**config.mk**
```make
export PLATFORM = asap7
export DESIGN_NAME = alu_op_arbiter
export DESIGN_NICKNAME = d
export VERILOG_FILES = /design/src/rtl/alu_op_arbiter.sv
export SDC_FILE = /design/constraint.sdc
export NUM_CORES = 1
export LEC_CHECK = 0
export ABC_AREA = 1
export BUFFER_PORTS_ARGS = -buffer_cell BUFx2_ASAP7_75t_R
export CAP_MARGIN = 5
export CELL_PAD_IN_SITES_DETAIL_PLACEMENT = 1
export CELL_PAD_IN_SITES_GLOBAL_PLACEMENT = 1
export CORE_ASPECT_RATIO = 1.25
export CORE_UTILIZATION = 39
export CORNER = WC
export DETAILED_ROUTE_END_ITERATION = 8
export GPL_ROUTABILITY_DRIVEN = 0
export PLACE_DENSITY = 0.93
export SETUP_SLACK_MARGIN = 2.0
export SLEW_MARGIN = 20
export SYNTH_ARGS = -nofsm -noshare
export SYNTH_HDL_FRONTEND = slang
export SYNTH_SLANG_ARGS = --single-unit
export TNS_END_PERCENT = 1
```
**constraint.sdc**
```tcl
# times in ps, capacitances in fF
create_clock -name clk -period 500 [get_ports clk]
set_input_delay 25 -clock clk [delete_from_list [all_inputs] [get_ports clk]]
set_output_delay 25 -clock clk [all_outputs]
set_load 0.5 [all_outputs]
```
**src/rtl/alu_op_arbiter.sv**
```systemverilog
// ============================================================================
//  Module   : alu_op_arbiter
//  Brief    : Round-robin sharing of one ALU between two requesters, with a
//             start/done handshake, timeout watchdog and tagged response.
//  Revision : 1.0 - initial release
// ============================================================================
`default_nettype none

module alu_op_arbiter #(
   parameter int W       = 16,
   parameter int TIMEOUT = 16
) (
   input  logic         clk,
   input  logic         rst_n,
   input  logic         req0_valid,
   output logic         req0_ready,
   input  logic [3:0]   req0_op,
   input  logic [W-1:0] req0_a,
   input  logic [W-1:0] req0_b,
   input  logic         req1_valid,
   output logic         req1_ready,
   input  logic [3:0]   req1_op,
   input  logic [W-1:0] req1_a,
   input  logic [W-1:0] req1_b,
   output logic         alu_start,
   output logic [3:0]   alu_op,
   output logic [W-1:0] alu_a,
   output logic [W-1:0] alu_b,
   input  logic         alu_done,
   input  logic [W-1:0] alu_result,
   output logic         rsp_valid,
   input  logic         rsp_ready,
   output logic         rsp_id,
   output logic [W-1:0] rsp_data,
   output logic         rsp_err,
   output logic         busy
);

   localparam int c_TW = $clog2(TIMEOUT + 1);

   typedef enum logic [1:0] {
      S_IDLE  = 2'd0,
      S_ISSUE = 2'd1,
      S_WAIT  = 2'd2,
      S_RESP  = 2'd3
   } state_t;

   state_t            r_state;
   state_t            w_nextState;
   logic              r_rrPtr;
   logic              r_id;
   logic [3:0]        r_op;
   logic [W-1:0]      r_a;
   logic [W-1:0]      r_b;
   logic [W-1:0]      r_rspData;
   logic              r_rspErr;
   logic [c_TW-1:0]   r_timer;
   logic              w_grant0;
   logic              w_grant1;
   logic              w_timeout;

   assign w_timeout = (r_timer == c_TW'(TIMEOUT - 1));

   always_ff @(posedge clk or negedge rst_n) begin
      if (!rst_n) begin
         r_state <= S_IDLE;
      end else begin
         r_state <= w_nextState;
      end
   end

   always_comb begin
      w_nextState = r_state;
      w_grant0    = 1'b0;
      w_grant1    = 1'b0;
      alu_start   = 1'b0;
      alu_op      = '0;
      alu_a       = '0;
      alu_b       = '0;
      rsp_valid   = 1'b0;
      busy        = 1'b1;
      case (r_state)
         S_IDLE: begin
            busy = 1'b0;
            // rr pointer only breaks ties; a lone requester always wins
            if (req0_valid && (!req1_valid || !r_rrPtr)) begin
               w_grant0 = 1'b1;
            end else if (req1_valid) begin
               w_grant1 = 1'b1;
            end
            if (w_grant0 || w_grant1) begin
               w_nextState = S_ISSUE;
            end
         end
         S_ISSUE: begin
            alu_start   = 1'b1;
            alu_op      = r_op;
            alu_a       = r_a;
            alu_b       = r_b;
            w_nextState = S_WAIT;
         end
         S_WAIT: begin
            alu_op = r_op;
            alu_a  = r_a;
            alu_b  = r_b;
            if (alu_done || w_timeout) begin
               w_nextState = S_RESP;
            end
         end
         S_RESP: begin
            rsp_valid = 1'b1;
            if (rsp_ready) begin
               w_nextState = S_IDLE;
            end
         end
         default: begin
            w_nextState = S_IDLE;
         end
      endcase
   end

   // Readys are held low while reset is asserted so every output reads 0
   assign req0_ready = w_grant0 & rst_n;
   assign req1_ready = w_grant1 & rst_n;
   assign rsp_id     = r_id;
   assign rsp_data   = r_rspData;
   assign rsp_err    = r_rspErr;

   always_ff @(posedge clk or negedge rst_n) begin
      if (!rst_n) begin
         r_rrPtr   <= 1'b0;
         r_id      <= 1'b0;
         r_op      <= '0;
         r_a       <= '0;
         r_b       <= '0;
         r_rspData <= '0;
         r_rspErr  <= 1'b0;
         r_timer   <= '0;
      end else begin
         case (r_state)
            S_IDLE: begin
               if (w_grant0 || w_grant1) begin
                  r_id    <= w_grant1;
                  r_rrPtr <= ~w_grant1;
                  r_op    <= w_grant1 ? req1_op : req0_op;
                  r_a     <= w_grant1 ? req1_a  : req0_a;
                  r_b     <= w_grant1 ? req1_b  : req0_b;
               end
            end
            S_ISSUE: begin
               r_timer <= '0;
            end
            S_WAIT: begin
               // done has priority over a coincident timeout
               if (alu_done) begin
                  r_rspData <= alu_result;
                  r_rspErr  <= 1'b0;
               end else if (w_timeout) begin
                  r_rspData <= '0;
                  r_rspErr  <= 1'b1;
               end else begin
                  r_timer <= r_timer + c_TW'(1);
               end
            end
            default: begin
            end
         endcase
      end
   end

endmodule

`default_nettype wire

```
==> results.toml, run 1 <==
[outcome]
outcome = "complete, no violations"

[worst_hold_path]
hold_class = "in -> reg"
whs_path_depth = 4
hold_end = "rsp_data[9]"
worstHoldStart = "alu_result[9]"

[floorplanning]
io_pins = 153
row_count = 47
dieWidth_um = 12.4
dieArea_um2 = 185
fp.dieH_um = 15.0
core_um2 = 131
initial_core_util_pct = 40.1

[clock_tree]
clk_path_buf_depth = 2
cts.sinks = 62
htreeDepth = 3
cts_root_buf = "BUFx4"
path_clk_slew_ps = 32
clock_latency_ps = 90
cts_tree = "built"
cts_made_buffers = 9

[worst_setup_path]
r2r_slack_ps = 3
crit_path_end_kind = "flop"
crit_family = "buffers and inverters"
cp_max_fo = 24
required_ps = 563
critPathMaxStageDelay_ps = 127
cp_cell_sequence = "AND2x6 > INVx4 > NOR2x1 > INVx2 > NOR2x1 > OAI21x1 > BUFx2"
arrival_ps = 560
critPathBufInv = 3
crit_slowest_cell = "DFFASRHQNx1"
crit_path_start_kind = "flop"
regToRegStartpoint = "r_state[1]"
r2r-end = "r_b[12]"
rr_worst_depth = 7
crit_type = "reg -> reg"
cp_common_cell = "NOR2x1"

[global_route]
grt_max_degree = 39
grt_pass1_vias = 5187
grt_usage_pct = 11.5
grt_pass1_wl_um = 2700
overflow = 0

[sta]
finalCritPeriodShare_pct = 99.4
max_freq_mhz = 2010
fin_setup_tns_ps = 0
tightestPinTransition_ps = 228
hold_viol = 0
holdWs_ps = 13.3
setup_viol_count_final = 0
finalClockSkew_ps = 6.06
relSlewSlack_pct = 28.6
fin_crit_ps = 497
rsz0062_at_grt = "yes"
drv_slew = 0

[routing]
drtIter0Drc = 45
viasPerCell = 6.16
highest_layer = "M5"
m2_length_um = 597
wl_per_cell_um = 2.25
drt-pass1-iter-count = 3
via_count = 5292
wl_m3_um = 1020
postRouteWirelength_um = 1930
drc = 0
ant_nets = 0
m4WireLength_um = 245

[pwr]
p_sw_share_pct = 40.2
clkPwrFrac_pct = 12.0
power_mw = 0.766
p_switching_mw = 0.307
leakage_nw = 855
pwr-share-comb_pct = 57.7
p_int_mw = 0.457
power-per-cell-area_nw_per_um2 = 9300
seq_power_share_pct = 30.3
irDropWorstVdd_uv = 3410

[yosys]
ys_ff_latch = 62
syn_area_um2 = 52.4
ys_warn_count = 1
postSynthCellCount = 378
synth_cell_type_count = 27
syn_area_per_cell_um2 = 0.139
ys_seq_area_share_pct = 44.8

[cells_and_area]
syn2layout_area_growth_pct = 57.1
final-instance-count-excl-fill = 859
design_area_um2 = 82.4
num_antenna_cells = 0
drive_above_1_share_pct = 49.9
fin_nets = 855

[placed_design]
dpl.cell_count = 670
dpl-instance-area_um2 = 67.5
numPortBuffers = 152
hpwlAfterDp_um = 1070

[flow_run]
max_cap_viol_count = 0
## worst reg2reg max path, delay by kind of cell, from the launching register on
kind | cells | stage delay, ps
buffers and inverters | 3 | 158
and+or+nand+nor | 3 | 152
AOI/OAI and AO/OA | 1 | 34
DFF | 1 | 127
## cell families (layout without fill, tap and decap cells)
logic type | after synthesis | count (layout) | synth area share, %
and+or+nand+nor | 126 | 127 | 21.9
DFF | 62 | 62 | 44.8
other | 1 | 62 | 0.0834
buffers and inverters | 69 | 394 | 8.15
AOI/OAI and AO/OA | 118 | 118 | 24.4
xor gates and xnor gates | 2 | 2 | 0.612
## state kept, by name, indices dropped and copies added, names as in the netlist
register and count:
r_op 4, r_timer 5, rsp_err 1, rsp_data 16, r_a 16, r_b 16, r_state 2, rsp_id 1
r_rrPtr 1
## area by class of cell
cell class	count	area (um2)
Clock buffer	13	1.68
Clock inverter	2	0.146
Fill cell	1099	48.5
Inverter	48	2.22
Multi-Input combinational cell	247	24.8
Sequential cell	62	23.5
Tap cell	94	2.74
Tie cell	62	2.71
Timing Repair Buffer	331	24.6
## power by group through the flow
stage,Sequential (mW),Clock (mW),Combinational (mW)
floorplan,0.227,0,0.258
global placement,0.231,0,0.341
detailed placement,0.233,0,0.350
CTS,0.229,0.0914,0.413
global route,0.235,0.0956,0.465
finish,0.232,0.0917,0.442
## per-layer routing
layer / GRT usage, % / vias up
M7: 0 / -
M6: 0 / 0
M5: 3.66 / 0
M4: 3.42 / 71
M3: 25.4 / 457
M2: 23.1 / 2857
M1: - / 1907
## what timing repair did
action | CTS | global route
gates resized for setup | 3 | 4
setup endpoints to repair | 2 | 48
pin swaps | 1 | 1
endpoints found under the hold margin | 87 | 26
cloned | 0 | 1
setup buffers | 3 | 6
hold buffers | 138 | 26
## cells in the final DEF, fill, tap and decap left out, drive strengths merged
cell,count
AOI22,12
NOR2,68
DFFASRHQN,62
INV,50
OAI21,55
TIEHI,62
NAND2,30
NAND3,3
BUF,344
XOR2,2
OA211,1
OR2,1
AO21,44
AOI21,5
AND3,1
OA21,1
AND2,23
OR3,1
## worst max path at each step
stage / from / end / depth (start not counted)
2_1_floorplan: r_state[0] / r_a[0] / 7
3_3_place_gp: r_state[0] / r_a[15] / 6
3_5_place_dp: r_state[0] / r_b[0] / 6
6_report: r_state[1] / r_b[12] / 7
5_1_grt: r_state[1] / r_a[15] / 7
4_1_cts: r_state[1] / req1_ready / 6
## through the flow
stage	util (%)	setup WS, ps
after floorplan	-	124
after global placement	51.6	49.2
after detailed placement	51.6	35.3
after CTS	60.9	3.99
after global routing	62.9	-6.41
final	62.9	3.13
## synthesized netlist by cell type
cell         number  share of area (%)
NOR2x1           67                 11
DFFASRHQNx1      62                 45
OAI21x1          55                 12
AO21x1           44                7.3
INVx1            44                3.7
NAND2x1          28                4.7
AND2x2           21                3.5
AOI22x1          12                3.3
BUFx3             9                1.5
BUFx2             6               0.83
AOI21x1           5                1.1
BUFx6f            5                1.4
NAND3x1           3               0.92
INVx2             2               0.22
NAND2x2           2               0.56
XOR2x2            2               0.61
AND2x4            1               0.28
AND3x1            1               0.17
BUFx4f            1               0.22
INVx3             1               0.14
INVx4             1               0.17
NOR2x2            1               0.28
OA211x2           1               0.22
OA21x2            1               0.19
OR2x2             1               0.17
OR3x1             1               0.17
TIEHIx1           1              0.083
Power figures use the tool's default switching activity.
==> run 2: changes to the inputs <==
--- a/config.mk
+++ b/config.mk
@@ -16,6 +16,7 @@
 export DETAILED_ROUTE_END_ITERATION = 8
 export GPL_ROUTABILITY_DRIVEN = 0
 export PLACE_DENSITY = 0.93
+export RECOVER_POWER = 25
 export SETUP_SLACK_MARGIN = 2.0
 export SLEW_MARGIN = 20
 export SYNTH_ARGS = -nofsm -noshare
==> run 2 against run 1 <==
  * Critical path depth unchanged
  * Register-to-register slack about the same
  * Clock power about the same
  * Global-route usage unchanged
  * Cell area about the same
  * Routed wire length unchanged
  * Highest routed layer unchanged
==> results.toml, run 2 (synthesized netlist as in run 1, its figures left out) <==
[pwr]
p_int_mw = 0.457
clkPwrFrac_pct = 12.0
power_mw = 0.766
irDropWorstVdd_uv = 3410
pwr-share-comb_pct = 57.7
seq_power_share_pct = 30.3
p_switching_mw = 0.307
power-per-cell-area_nw_per_um2 = 9300
p_sw_share_pct = 40.2
leakage_nw = 854

[clock_tree]
htreeDepth = 3
cts_root_buf = "BUFx4"
cts_made_buffers = 9
cts_tree = "built"
clock_latency_ps = 90
clk_path_buf_depth = 2
path_clk_slew_ps = 32
cts.sinks = 62

[routing]
viasPerCell = 6.16
postRouteWirelength_um = 1930
highest_layer = "M5"
m4WireLength_um = 245
drtIter0Drc = 45
ant_nets = 0
via_count = 5295
wl_per_cell_um = 2.25
wl_m3_um = 1020
m2_length_um = 597
drc = 0
drt-pass1-iter-count = 3

[placed_design]
hpwlAfterDp_um = 1070
numPortBuffers = 152

[cells_and_area]
layout_common_cells = "BUFx2, NOR2x1, DFFASRHQNx1, TIEHIx1, OAI21x1"
fin_nets = 855
utilization_pct = 62.9
num_antenna_cells = 0
layout.cells.most_common = "BUFx2"
syn2layout_area_growth_pct = 57.1
drive_above_1_share_pct = 49.9

[global_route]
grt_pass1_wl_um = 2700
grt_max_degree = 39
grt_usage_pct = 11.5
grt_pass1_vias = 5187
overflow = 0

[worst_setup_path]
crit_type = "reg -> reg"
required_ps = 563
r2r-end = "r_b[12]"
r2r_slack_ps = 3
crit_path_start_kind = "flop"
cp_max_fo = 24
rr_worst_depth = 7
regToRegStartpoint = "r_state[1]"
arrival_ps = 560
crit_path_end_kind = "flop"

[floorplanning]
fp.dieH_um = 15.0
dieWidth_um = 12.4
initial_core_util_pct = 40.1
io_pins = 153
dieArea_um2 = 185
core_um2 = 131
row_count = 47

[sta]
finalCritPeriodShare_pct = 99.4
fin_crit_ps = 497
relSlewSlack_pct = 28.6
tightestPinTransition_ps = 228
finalClockSkew_ps = 6.06
hold_viol = 0
max_freq_mhz = 2010
setup_viol_count_final = 0
rsz0062_at_grt = "yes"
drv_slew = 0

[worst_hold_path]
whs_path_depth = 4
hold_end = "rsp_data[9]"
worstHoldStart = "alu_result[9]"
hold_class = "in -> reg"

[outcome]
outcome = "complete, no violations"

[flow_run]
max_cap_viol_count = 0
==> run 2: changes by cell type in the layout (fill, tap and decap cells not counted) <==
cell / delta
BUFx3: -1
BUFx2: +1
==> run 2: area by class of cell <==
type / instances / area [um2]
Clock inverter: 2 / 0.146
Timing Repair Buffer: 331 / 24.6
Fill cell: 1100 / 48.5
Tap cell: 94 / 2.74
Multi-Input combinational cell: 247 / 24.8
Inverter: 48 / 2.22
Tie cell: 62 / 2.71
Sequential cell: 62 / 23.5
Clock buffer: 13 / 1.68
==> run 2: critical path, stage by stage (launching register included) <==
cell,delay [ps]
DFFASRHQNx1,127
AND2x6,65
INVx4,15
NOR2x1,27
INVx2,106
NOR2x1,57
OAI21x1,34
BUFx2,34
==> run 2: metal layers <==
layer  track usage [%]  vias up
M7                   0        -
M6                   0        0
M5                3.66        0
M4                3.42       71
M3                25.4      457
M2                23.1     2860
M1                   -     1907
==> run 2: repair_timing <==
| item | 4_1_cts | 5_1_grt |
|---|---|---|
| hold buffers | 138 | 26 |
| cloned | 0 | 1 |
| endpoints found under the hold margin | 87 | 26 |
| setup buffers | 3 | 6 |
| endpoints found under the setup margin | 2 | 48 |
| resized for setup | 3 | 4 |
| pin swaps | 1 | 1 |
==> run 2: power by group through the flow <==
stage	sequential [mW]	clock [mW]	combinational, mW
floorplan	0.227	0	0.258
global placement	0.231	0	0.341
detailed placement	0.233	0	0.350
CTS	0.229	0.0914	0.413
global route	0.235	0.0956	0.465
finish	0.232	0.0917	0.442
==> run 2: stage by stage <==
step                setup TNS [ps]  setup WS (ps)  cells  hold slack [ps]  area [um2]
floorplan                        0            124    439            -3.25        55.1
detailed placement               0           35.3    670             58.2        67.5
global placement                 0           49.2    670             57.1        67.5
global route                 -51.2          -6.41    859             8.43        82.3
finish                           0           3.13    859             13.3        82.3
CTS                              0           3.99    826            -10.4        79.7
==> run 2: worst max-delay path by stage <==
stage / startpoint / endpoint
3_5_place_dp: r_state[0] / r_b[0]
6_report: r_state[1] / r_b[12]
4_1_cts: r_state[1] / req1_ready
3_3_place_gp: r_state[0] / r_a[15]
2_1_floorplan: r_state[0] / r_a[0]
5_1_grt: r_state[1] / r_a[15]
==> run 3: changes to the inputs <==
--- a/config.mk
+++ b/config.mk
@@ -14,10 +14,10 @@
 export CORE_UTILIZATION = 39
 export CORNER = WC
 export DETAILED_ROUTE_END_ITERATION = 8
-export GPL_ROUTABILITY_DRIVEN = 0
 export PLACE_DENSITY = 0.93
 export RECOVER_POWER = 25
 export SETUP_SLACK_MARGIN = 2.0
+export SKIP_LAST_GASP = 1
 export SLEW_MARGIN = 20
 export SYNTH_ARGS = -nofsm -noshare
 export SYNTH_HDL_FRONTEND = slang
==> constraint.sdc (replaced) <==
# times in ps, capacitances in fF
create_clock -name clk -period 500 [get_ports clk]
set_input_delay 50 -clock clk [delete_from_list [all_inputs] [get_ports clk]]
set_output_delay 50 -clock clk [all_outputs]
set_load 0.5 [all_outputs]
==> run 3 against run 2 <==
  * Hold slack got worse by 3.8 ps
  * Critical path depth fell by 1
  * Clock skew down 0.67 ps
  * Routed wire length down 22%
  * Worst setup slack better by 13 ps
  * First-iteration DRC count down 29%
  * Sequential power is essentially flat
  * Flip-flop and latch count stayed put
  * Largest power group unchanged
  * Highest routed layer unchanged
==> results.toml, run 3 (synthesized netlist as in run 1, its figures left out) <==
[routing]
wl_per_cell_um = 1.97
drc = 0
postRouteWirelength_um = 1510
viasPerCell = 5.85
drt-pass1-iter-count = 3
via_count = 4493
drtIter0Drc = 32
ant_nets = 0

[floorplanning]
row_count = 47
core_um2 = 131
dieWidth_um = 12.4
initial_core_util_pct = 40.1
dieArea_um2 = 185
fp.dieH_um = 15.0
io_pins = 153

[sta]
finalCritPeriodShare_pct = 96.8
rsz0062_at_grt = "yes"
finalClockSkew_ps = 5.39
hold_viol = 0
drv_slew = 0
holdWs_ps = 9.53
max_freq_mhz = 2070
setup_viol_count_final = 0
relSlewSlack_pct = 41.7
fin_ws_ps = 15.8
fin_crit_ps = 484
tightestPinTransition_ps = 186
fin_setup_tns_ps = 0

[worst_setup_path]
r2r_slack_ps = 46
regToRegStartpoint = "r_state[1]"
crit_path_start_kind = "flop"
crit_start = "r_state[0]"
cp_max_fo = 19
arrival_ps = 434
required_ps = 450
crit_type = "reg -> out"
crit_path_end_kind = "output port"

[clock_tree]
clk_path_buf_depth = 2
path_clk_slew_ps = 33
htreeDepth = 3
clock_latency_ps = 90
cts.sinks = 62
cts_made_buffers = 9
cts_tree = "built"
cts_root_buf = "BUFx4"

[worst_hold_path]
worstHoldStart = "alu_result[12]"
hold_class = "in -> reg"

[pwr]
power-per-cell-area_nw_per_um2 = 9760
power_mw = 0.739
irDropWorstVdd_uv = 4680
leakage_nw = 770

[cells_and_area]
layout.cells.most_common = "BUFx2"
drive_above_1_share_pct = 43.0
num_antenna_cells = 0
fill_cells = 1011
syn2layout_area_growth_pct = 44.4
layout_common_cells = "BUFx2, NOR2x1, DFFASRHQNx1, TIEHIx1, OAI21x1"
fin_nets = 763
final-instance-count-excl-fill = 768

[flow_run]
max_cap_viol_count = 0

[global_route]
grt_pass1_vias = 4802
grt_usage_pct = 10.0
grt_pass1_wl_um = 2370
grt_max_degree = 40
overflow = 0

[placed_design]
hpwlAfterDp_um = 1070
dpl.cell_count = 673
numPortBuffers = 152
preCtsSetupSlack_ps = 65.8
gp_congestion = 0.548

[outcome]
outcome = "complete, no violations"
## run 3: final cells by class
class / count / area [um2] / share of cell area [%]
inverters: 48 / 2.20 / 2.91
tie cells: 62 / 2.71 / 3.58
clock buffers: 13 / 1.60 / 2.12
well taps: 94 / 2.74 / 3.62
repair buffers: 240 / 18.1 / 23.8
clock inverters: 3 / 0.277 / 0.366
flip-flops and latches: 62 / 23.5 / 31.0
multi-input cells: 246 / 24.6 / 32.5
## run 3: worst paths after layout
kind | cells after the start | end
min in group asynchronous | 3 | r_b[5]
hold reg to reg | 1 | rsp_err
setup / recovery | 6 | req1_ready
hold / removal | 3 | rsp_data[12]
setup reg to reg | 9 | r_a[3]
max in group asynchronous | 4 | r_state[1]
## run 3: per-layer routing
layer,vias up,routed length (um),global-route usage [%]
M7,-,0,0
M6,0,0,0
M5,0,64,3.55
M4,65,183,4.36
M3,284,777,21.3
M2,2421,487,19.6
M1,1723,-,-
## run 3: through the flow
step	util (%)	instance area (um2)
5_1_grt	57.8	75.7
6_report	57.8	75.7
3_3_place_gp	51.8	67.7
2_1_floorplan	-	55.1
3_5_place_dp	51.8	67.7
4_1_cts	57.5	75.2
## run 3: worst max-delay path, cell delays in order, from the launching register on
cell         delay [ps]
DFFASRHQNx1         123
AND2x4               52
INVx4                13
NOR2x1               26
BUFx12               57
AND2x2               38
BUFx2                31
## run 3: report_power, final
| part | total, mW | internal (mW) | switching, mW |
|---|---|---|---|
| sequential | 0.229 | 0.193 | 0.0357 |
| combinational | 0.417 | 0.203 | 0.213 |
| clock | 0.0927 | 0.0490 | 0.0438 |
| total | 0.739 | 0.446 | 0.292 |
## run 3: what timing repair did
action | in CTS | in global routing
setup buffers | 2 | 2
hold buffers | 73 | 1
endpoints found under the setup margin | 37 | 37
hold endpoints to repair | 72 | 2
pin swaps | 0 | 1
gates resized for setup | 7 | 4
gates cloned | 0 | 1
